**config.mk**
```make
export PLATFORM = ihp-sg13g2
export DESIGN_NAME = uart_rx_ctrl
export DESIGN_NICKNAME = d
export VERILOG_FILES = /design/src/rtl/uart_rx_pkg.sv /design/src/rtl/uart_rx_sampler.sv /design/src/rtl/uart_rx_ctrl.sv
export SDC_FILE = /design/constraint.sdc
export NUM_CORES = 1
export LEC_CHECK = 0
export ABC_AREA = 1
export BUFFER_PORTS_ARGS = -buffer_cell sg13g2_buf_4
export CAP_MARGIN = 30
export CORE_ASPECT_RATIO = 0.7
export CORE_UTILIZATION = 55
export CTS_CLUSTER_DIAMETER = 50
export DETAILED_ROUTE_END_ITERATION = 8
export GPL_TIMING_DRIVEN = 0
export HOLD_SLACK_MARGIN = 0.02
export PLACE_DENSITY = 0.79
export SLEW_MARGIN = 40
export SYNTH_ARGS = -nofsm -noshare
export SYNTH_HDL_FRONTEND = slang
export SYNTH_SLANG_ARGS = --single-unit
```
**constraint.sdc**
```tcl
create_clock -name clk -period 1.5 [get_ports clk]
set_clock_uncertainty 0.15 [all_clocks]
set_input_delay 0.075 -clock clk [delete_from_list [all_inputs] [get_ports clk]]
set_output_delay 0.075 -clock clk [all_outputs]
set_load 0.01 [all_outputs]
```
**src/rtl/uart_rx_pkg.sv**
```systemverilog
// Shared types, limits and the parity helper for the UART receive controller.
package uart_rx_pkg;

  localparam int MIN_DATA_W   = 5;
  localparam int MIN_PRESCALE = 8;

  typedef enum logic [2:0] {
    ST_IDLE   = 3'd0,
    ST_START  = 3'd1,
    ST_DATA   = 3'd2,
    ST_PARITY = 3'd3,
    ST_STOP1  = 3'd4,
    ST_STOP2  = 3'd5
  } uart_rx_state_e;

  // Expected parity bit for the low len bits of data; typ=1 selects odd parity.
  function automatic logic calc_parity(input logic [15:0] data, input logic [3:0] len,
                                       input logic typ);
    logic p;
    p = typ;
    for (int i = 0; i < 16; i++)
      if (i < int'(len)) p = p ^ data[i];
    return p;
  endfunction

endpackage

```
**src/rtl/uart_rx_sampler.sv**
```systemverilog
// Oversampled bit timer: edge counter, three mid-bit votes and majority decision.
module uart_rx_sampler #(
  parameter int PRESCALE_W = 6
) (
  input  logic                  clk,
  input  logic                  rst,
  input  logic                  run,
  input  logic                  rx,
  input  logic [PRESCALE_W-1:0] prescale,
  output logic                  bit_done,
  output logic                  vote_last,
  output logic                  sampled_bit
);

  logic [PRESCALE_W-1:0] edge_cnt;
  logic [PRESCALE_W-1:0] half;
  logic [2:0]            votes;
  logic                  third;

  function automatic logic maj3(input logic a, input logic b, input logic c);
    return (a & b) | (a & c) | (b & c);
  endfunction

  assign half      = prescale >> 1;
  assign bit_done  = run && (edge_cnt == prescale - 1'b1);
  assign vote_last = run && (edge_cnt == half + 1'b1);

  // On the last vote cycle the third sample is taken straight from the line so
  // the stop-bit decision can be registered one cycle earlier.
  assign third       = vote_last ? rx : votes[2];
  assign sampled_bit = maj3(votes[0], votes[1], third);

  always_ff @(posedge clk or negedge rst) begin
    if (!rst) begin
      edge_cnt <= '0;
      votes    <= '0;
    end else if (!run) begin
      edge_cnt <= '0;
    end else begin
      edge_cnt <= bit_done ? '0 : edge_cnt + 1'b1;
      if (edge_cnt == half - 1'b1) votes[0] <= rx;
      if (edge_cnt == half)        votes[1] <= rx;
      if (edge_cnt == half + 1'b1) votes[2] <= rx;
    end
  end

endmodule

```
**src/rtl/uart_rx_ctrl.sv**
```systemverilog
// UART receive controller: frame FSM, deserialiser and parity/stop/break checks.
// Optional break detection is enabled by defining UART_RX_BREAK_DETECT_EN.
module uart_rx_ctrl
  import uart_rx_pkg::*;
#(
  parameter int DATA_W     = 8,
  parameter int PRESCALE_W = 6
) (
  input  logic                  clk,
  input  logic                  rst,
  input  logic                  RX_IN,
  input  logic [PRESCALE_W-1:0] Prescale,
  input  logic [3:0]            data_len,
  input  logic                  PAR_EN,
  input  logic                  PAR_TYP,
  input  logic                  two_stop,
  output logic [DATA_W-1:0]     P_DATA,
  output logic                  data_valid,
  output logic                  par_error,
  output logic                  stop_error,
  output logic                  break_det,
  output logic                  busy
);

`ifdef UART_RX_BREAK_DETECT_EN
  localparam bit BREAK_EN = 1'b1;
`else
  localparam bit BREAK_EN = 1'b0;
`endif

  localparam logic [3:0] DW     = 4'(DATA_W);
  localparam logic [3:0] MIN_DW = 4'(MIN_DATA_W);

  uart_rx_state_e        state;
  logic                  armed;
  logic [3:0]            bit_cnt;
  logic [3:0]            len_q;
  logic [PRESCALE_W-1:0] pre_q;
  logic                  par_en_q, par_typ_q, two_stop_q;
  logic [DATA_W-1:0]     shreg;
  logic                  par_bad, stop_bad, ones;
  logic [3:0]            len_in;
  logic [DATA_W-1:0]     rx_word;
  logic                  bit_done, vote_last, sampled_bit;
  logic                  frame_end, stop0, is_break;

  assign busy      = (state != ST_IDLE);
  assign len_in    = (data_len < MIN_DW || data_len > DW) ? DW : data_len;
  assign rx_word   = shreg >> (DW - len_q);
  assign frame_end = vote_last && ((state == ST_STOP2) || (state == ST_STOP1 && !two_stop_q));
  assign stop0     = !sampled_bit || stop_bad;
  assign is_break  = BREAK_EN && !ones;

  uart_rx_sampler #(.PRESCALE_W(PRESCALE_W)) u_sampler (
    .clk         (clk),
    .rst         (rst),
    .run         (busy),
    .rx          (RX_IN),
    .prescale    (pre_q),
    .bit_done    (bit_done),
    .vote_last   (vote_last),
    .sampled_bit (sampled_bit)
  );

  always_ff @(posedge clk or negedge rst) begin
    if (!rst) begin
      state      <= ST_IDLE;
      armed      <= 1'b1;
      bit_cnt    <= '0;
      len_q      <= '0;
      pre_q      <= '0;
      par_en_q   <= 1'b0;
      par_typ_q  <= 1'b0;
      two_stop_q <= 1'b0;
      shreg      <= '0;
      par_bad    <= 1'b0;
      stop_bad   <= 1'b0;
      ones       <= 1'b0;
      P_DATA     <= '0;
      data_valid <= 1'b0;
      par_error  <= 1'b0;
      stop_error <= 1'b0;
      break_det  <= 1'b0;
    end else begin
      data_valid <= 1'b0;
      par_error  <= 1'b0;
      stop_error <= 1'b0;
      break_det  <= 1'b0;
      if (frame_end) begin
        // Leave mid stop bit so a back-to-back start edge is never missed.
        state <= ST_IDLE;
        if (stop0 && is_break) begin
          break_det <= 1'b1;
          armed     <= 1'b0;
        end else if (stop0) begin
          stop_error <= 1'b1;
          armed      <= 1'b0;
        end else if (par_bad) begin
          par_error <= 1'b1;
        end else begin
          data_valid <= 1'b1;
          P_DATA     <= rx_word;
        end
      end else begin
        case (state)
          ST_IDLE: begin
            if (!armed) begin
              if (RX_IN) armed <= 1'b1;
            end else if (!RX_IN) begin
              state      <= ST_START;
              pre_q      <= Prescale;
              len_q      <= len_in;
              par_en_q   <= PAR_EN;
              par_typ_q  <= PAR_TYP;
              two_stop_q <= two_stop;
              bit_cnt    <= '0;
              shreg      <= '0;
              par_bad    <= 1'b0;
              stop_bad   <= 1'b0;
              ones       <= 1'b0;
            end
          end
          ST_START: if (bit_done) state <= sampled_bit ? ST_IDLE : ST_DATA;
          ST_DATA: if (bit_done) begin
            shreg <= {sampled_bit, shreg[DATA_W-1:1]};
            ones  <= ones | sampled_bit;
            if (bit_cnt == len_q - 1'b1) state <= par_en_q ? ST_PARITY : ST_STOP1;
            else bit_cnt <= bit_cnt + 1'b1;
          end
          ST_PARITY: if (bit_done) begin
            par_bad <= sampled_bit != calc_parity(16'(rx_word), len_q, par_typ_q);
            ones    <= ones | sampled_bit;
            state   <= ST_STOP1;
          end
          ST_STOP1: if (two_stop_q && bit_done) begin
            stop_bad <= !sampled_bit;
            state    <= ST_STOP2;
          end
          ST_STOP2: ;
          default: state <= ST_IDLE;
        endcase
      end
    end
  end

endmodule

```
Word level (Yosys, flattened, before mapping)
Cells that the tools add are included.
{ "totals": {"inputBits": 16, "out_inout_bits": 13, "wordCells": 182, "ff_bits": 51} }
{ "classes": {"reduce_logical": 27, "n_shift": 1, "n_mux": 75, "magnitude_cmp": 10, "eq_ne": 26, "addsub": 7, "bitwise_logic": 17} }
{ "op_table": {"columns": ["cell", "count"], "rows": [
  ["1-bit 2-to-1 mux", 50],
  ["3-bit 2-to-1 mux", 9],
  ["8-bit 2-to-1 mux", 3],
  ["4-bit 2-to-1 mux", 5],
  ["6-bit == test", 3],
  ["3-bit != test (second input constant)", 6],
  ["3-bit case mux with 6 select lines", 1],
  ["3-bit by 4-bit < comparator with 1-bit output (first input constant)", 4],
  ["8-bit case mux with 2 select lines", 1],
  ["5-bit AND reduction", 3],
  ["6-bit 2-to-1 mux", 2],
  ["2-bit != test (second input constant)", 6],
  ["1-bit by 4-bit < comparator with 1-bit output (first input constant)", 2],
  ["2-bit by 4-bit < comparator with 1-bit output (first input constant)", 2],
  ["4-bit case mux with 2 select lines", 1],
  ["2-bit AND reduction", 4],
  ["8-bit AND reduction", 1],
  ["2-bit nonzero test", 4],
  ["8-bit by 4-bit right shift with 8-bit output", 1],
  ["1-bit bitwise XOR", 8],
  ["5-bit by 1-bit adder with 6-bit output (second input constant)", 1],
  ["6-bit by 1-bit adder with 6-bit output (second input constant)", 1],
  ["3-bit by 2-bit == test with 1-bit output (second input constant)", 2],
  ["3-bit == test (second input constant)", 2],
  ["26 further kinds", 41]
]} }

Longest topological paths before layout
{ "logic_depth": {"word_depth": 45, "depth_mapped": 19, "mapped_depth_nobuf": 17} }

Modules after synthesis
A second synthesis with hierarchy kept.
{ "unflattened": {"hier_cells": 414, "area_unflattened_um2": 5699.0} }
{ "by_module_without_submodules": {"columns": ["mod", "area_per_inst_um2", "n_inst", "cells_each"], "rows": [
  ["uart_rx_ctrl", 4194.9, 1, 289],
  ["uart_rx_sampler", 1504.1, 1, 125]
]} }

Worst setup path after synthesis
Ideal clock, no wire load.
{ "synth_path": {"kind": "reg2reg", "from": "reg pre_q[4]", "to": "reg P_DATA[0]", "arrival_time_ps": 1291, "required_ps": 1221, "setup_time_ps": 129, "stages_incl_launch_ff": 16, "setup_slack_ps": -71, "path_cell_list": "dfrbpq_1 buf_8 xnor2_1 xnor2_1 inv_1 nand2_2 nor2_2 nand2_2 nand2_2 nand3_1 nand2_2 nand2_2 nor2_2 nand2_2 buf_8 o21ai_1"} }
{ "synth_via": {"elab_chain_cells": 11, "word_cells_on_any_way": 13} }
{ "synth_lines": {"columns": ["item", "line_no", "rtl"], "rows": [
  ["start, declared", "uart_rx_ctrl.sv:38", "logic [PRESCALE_W-1:0] pre_q;"],
  ["start signal, assigned", "uart_rx_ctrl.sv:111", "pre_q <= Prescale;"],
  ["5-bit by 1-bit adder with 6-bit output (*)", "uart_rx_sampler.sv:26", "assign vote_last = run && (edge_cnt == half + 1'b1);"],
  ["6-bit == test (*)", "uart_rx_sampler.sv:26", null],
  ["1-bit logical AND (*)", "uart_rx_sampler.sv:26", null],
  ["1-bit 2-to-1 mux", "uart_rx_sampler.sv:30", "assign third = vote_last ? rx : votes[2];"],
  ["1-bit AND", "uart_rx_sampler.sv:21", "return (a & b) | (a & c) | (b & c);"],
  ["1-bit bitwise OR (2 in a row)", "uart_rx_sampler.sv:21", null],
  ["1-bit logical NOT", "uart_rx_ctrl.sv:51", "assign stop0 = !sampled_bit || stop_bad;"],
  ["1-bit logical OR", "uart_rx_ctrl.sv:51", null],
  ["1-bit inverter (no source line)", null, null],
  ["3-bit AND reduction (no source line) (*)", null, null],
  ["end signal, assigned", "uart_rx_ctrl.sv:102", "P_DATA <= rx_word;"],
  ["end, declared", "uart_rx_ctrl.sv:17", "output logic [DATA_W-1:0] P_DATA,"]
]} }
Mark *: on every way between the ends. The rest lies on a longest branch, timed or not.
A chain may end at the register's enable or synchronous reset.

Worst setup path after layout
{ "layout_path": {"from": "reg pre_q[1]", "to": "reg u_sampler.votes[0]"} }
{ "layout_via": {"elab_chain_cells": 3} }
{ "layout_lines": {"columns": ["item", "line_no", "rtl"], "rows": [
  ["5-bit by 1-bit subtractor with 6-bit output", "uart_rx_sampler.sv:41", "if (edge_cnt == half - 1'b1) votes[0] <= rx;"],
  ["6-bit == test", "uart_rx_sampler.sv:41", null],
  ["2-bit AND reduction (no source line)", null, null],
  ["end signal, assigned", "uart_rx_sampler.sv:41", null],
  ["end, declared", "uart_rx_sampler.sv:17", "logic [2:0] votes;"]
]} }
Every way passes these cells.

==> results.toml <==
[run_status]
status = "complete, but fails checks"
violations = "setup timing"

[floorplan]
tapcell.inserted = 0
dieArea_sq_mm = 0.0198
die_y_um = 123
die_w_um = 161
placementRows = 22
core_sq_mm = 0.0104
start_util_pct = 58.4
io_pins = 29

[timing]
finalHoldViolCount = 0
maxSlewViolCount = 0
max_clock_freq_mhz = 559
period_share_pct = 119
final.min_clock_period_ns = 1.79
drv_fanout = 0
worstMarginPinSlew_ns = 0.254
slew_headroom_pct = 89.9
finalWorstSetupSlack_ns = -0.288
final-setup-viol-count = 36
rsz0062_at_grt = "yes"

[global_routing]
grt_pass1_vias = 3454
overflow = 0
grt_max_degree = 9
grt_pass1_wl_um = 20700
antenna_found_initial = 0
grt_use_total_pct = 8.95

[pwr]
power_density_mw_per_mm2 = 722
p_leak_nw = 218
ir_drop_mv = 15.0
p_total_mw = 5.78
p_int_mw = 3.70
swShare_pct = 36.0
power.switching_mw = 2.08
power.share.clock_pct = 9.2
sequentialPowerShare_pct = 40.2
p_comb_share_pct = 50.6

[synthesis]
synth.distinct_cells = 29
yosysTopAreaCell = "dfrbpq_1"
synth_xor_area_share_pct = 6.91
synth_area_leaders = "dfrbpq_1 41%, nand2_1 13%, xnor2_1 6.2%, inv_1 5.1%, nand3_1 5.1%"
synth_compound_area_share_pct = 9.15
synthMuxAreaShare_pct = 0.298
synth_comb_area_leader = "simple AND/OR/NAND/NOR gates"
synth-seq-area-share_pct = 41.0
ys_seq_elements = 51
syn-cell-area_sq_mm = 0.00609
synth-simple-area-share_pct = 32.9
yosysWarnings = 1
synth_nets = 474
avgSynthCellArea_sq_um = 13.3
synthCells = 458
yosysTopAreaCellShare_pct = 41.0
synthFlopType = "dfrbpq_1"

[placed_design]
dp_hpwl_um = 8740
gp_congestion = 0.475
io_buffer_count = 27

[clock_network]
cts_root_buffer = "buf_4"
cts_tree = "built"
cts_num_sinks = 51
clock_latency_ns = 0.24
ctsLongestPathBuffers = 2
cts_buffers = 9
clk_pin_slew_worst_paths_ns = 0.05
htree_levels = 3

[detailed_routing]
viasPerCell = 5.68
drc = 0
drt_iter0_drc = 165
drt_pre_antenna_iters = 4
ant_nets = 0
drt_wl_total_um = 13300
route.vias.total = 3427
wl_per_cell_um = 22.1

[cells_and_area]
drive_gt1_share_pct = 28.9
diodes = 0
final_util_pct = 76.9
num-nets-final = 616
area_delta_synth_final_pct = 31.6
fillers = 427

[critical_path]
criticalPathCategory = "reg -> reg"
setup.worst_path.end_class = "flip-flop"
path_max_fanout = 7
cp-start-kind = "flip-flop"
crit_required_ns = 1.46
arrival_ns = 1.75

[run]
maxCapViolations = 0

[hold_path]
hold_path.class = "in -> reg"
-- cell usage after synthesis (3+ instances only) --
cell / instances
nand4_1: 4
xor2_1: 3
nand3b_1: 4
nor3_1: 13
dfrbpq_1: 51
buf_8: 7
nand2_2: 18
nand2_1: 111
inv_1: 57
nor2_1: 32
nand3_1: 34
a21oi_1: 27
buf_2: 3
nand2b_1: 4
xnor2_1: 26
buf_1: 4
nor2_2: 11
a21o_1: 3
nor2b_1: 4
o21ai_1: 29
-- power groups by stage --
stage               Combinational [mW]  Sequential, mW  Clock, mW
floorplan                         1.67            2.31          0
global placement                  2.05            2.32          0
detailed placement                2.14            2.33          0
CTS                               2.62            2.31      0.544
global route                      3.17            2.34      0.597
finish                            2.93            2.32      0.531
-- cell families after synthesis --
| group | Yosys count |
|---|---|
| AO/OA/AOI/OAI | 60 |
| XOR/XNOR | 29 |
| buffers and inverters | 76 |
| flip-flops | 51 |
| multiplexers | 1 |
| other | 1 |
| AND/OR/NAND/NOR | 240 |
-- layout by cell type (no fill, tap or decap), types with 2 or more instances in the layout --
cell / n
nand2_1: 80
buf_1: 68
inv_1: 56
nand2_2: 49
dfrbpq_1: 47
buf_4: 41
nand3_1: 34
o21ai_1: 29
xnor2_1: 26
nor2_1: 23
nor2_2: 20
buf_2: 17
a21oi_1: 17
dlygate4sd3_1: 15
buf_8: 12
a21oi_2: 10
nor3_1: 9
inv_2: 6
inv_4: 4
nand2b_1: 4
nand3b_1: 4
nand4_1: 4
nor3_2: 4
dfrbpq_2: 4
nor2b_2: 3
nor2b_1: 3
xor2_1: 3
a21o_1: 3
buf_16: 2
-- cell type report --
cell class	count	area (sq um)	share of cell area, %
timing repair buffer	131	1460	18.2
sequential	51	2510	31.3
clock buffer	9	131	1.63
inverter	61	365	4.55
buffer	15	274	3.42
clock inverter	5	27.2	0.340
tie	1	7.26	0.0906
multi-input combinational	330	3240	40.5
-- flip-flops by register name, indices dropped and copies added (netlist names), 3 cells and up --
| register | cells |
|---|---|
| u_sampler.votes | 3 |
| u_sampler.edge_cnt | 6 |
| len_q | 4 |
| bit_cnt | 4 |
| state | 3 |
| pre_q | 6 |
| P_DATA | 8 |
| shreg | 8 |
-- metrics by stage --
step / hold slack [ns] / cells / setup WS, ns / area [sq um] / TNS [ns]
after floorplan: 0.0220 / 458 / -0.0688 / 6110 / -0.556
after detailed placement: 0.106 / 500 / -0.447 / 6610 / -11.93
final: 0.0620 / 603 / -0.288 / 8010 / -6.81
after global routing: 0.0590 / 603 / -0.416 / 8010 / -11.79
after global placement: 0.102 / 485 / -0.278 / 6500 / -6.71
after CTS: 0.0379 / 593 / -0.182 / 7780 / -3.64
-- critical path, stage by stage, from the launching register on --
cell	delay (ns)
dfrbpq_1	0.19
buf_8	0.09
nor2_2	0.09
buf_2	0.09
nand2_2	0.05
buf_1	0.07
buf_1	0.06
buf_1	0.07
buf_1	0.06
buf_1	0.07
buf_1	0.06
buf_1	0.08
xor2_1	0.11
nor4_2	0.14
nand4_1	0.15
o21ai_1	0.12
-- path summary, 6_finish.rpt --
path                           start  cells after the start  slack (ns)                  to
max                         pre_q[1]                     15       -0.29  u_sampler.votes[0]
max reg2reg                 pre_q[1]                     15       -0.29  u_sampler.votes[0]
max in group asynchronous        rst                      4        0.65           P_DATA[7]
min reg2reg                P_DATA[2]                      2        0.15           P_DATA[2]
min                            RX_IN                      5        0.06               armed
min in group asynchronous        rst                      3        0.16  u_sampler.votes[0]
-- routing by layer --
layer	global-route usage, %	wire length (um)	part of all wire [%]
Metal2	21.0	6440	48
Metal4	0.295	660	5.0
Metal3	15.2	6220	47
Metal5	0	0	0
-- timing repair --
action                                  4_1_cts  5_1_grt
setup buffers                                82       14
hold buffers                                 15        0
endpoints found under the setup margin       46       43
pin swaps                                    27       32
gates cloned                                  0        0
gates resized for setup                      62       39
endpoints found under the hold margin        16        0
Power figures use the tool's default switching activity.
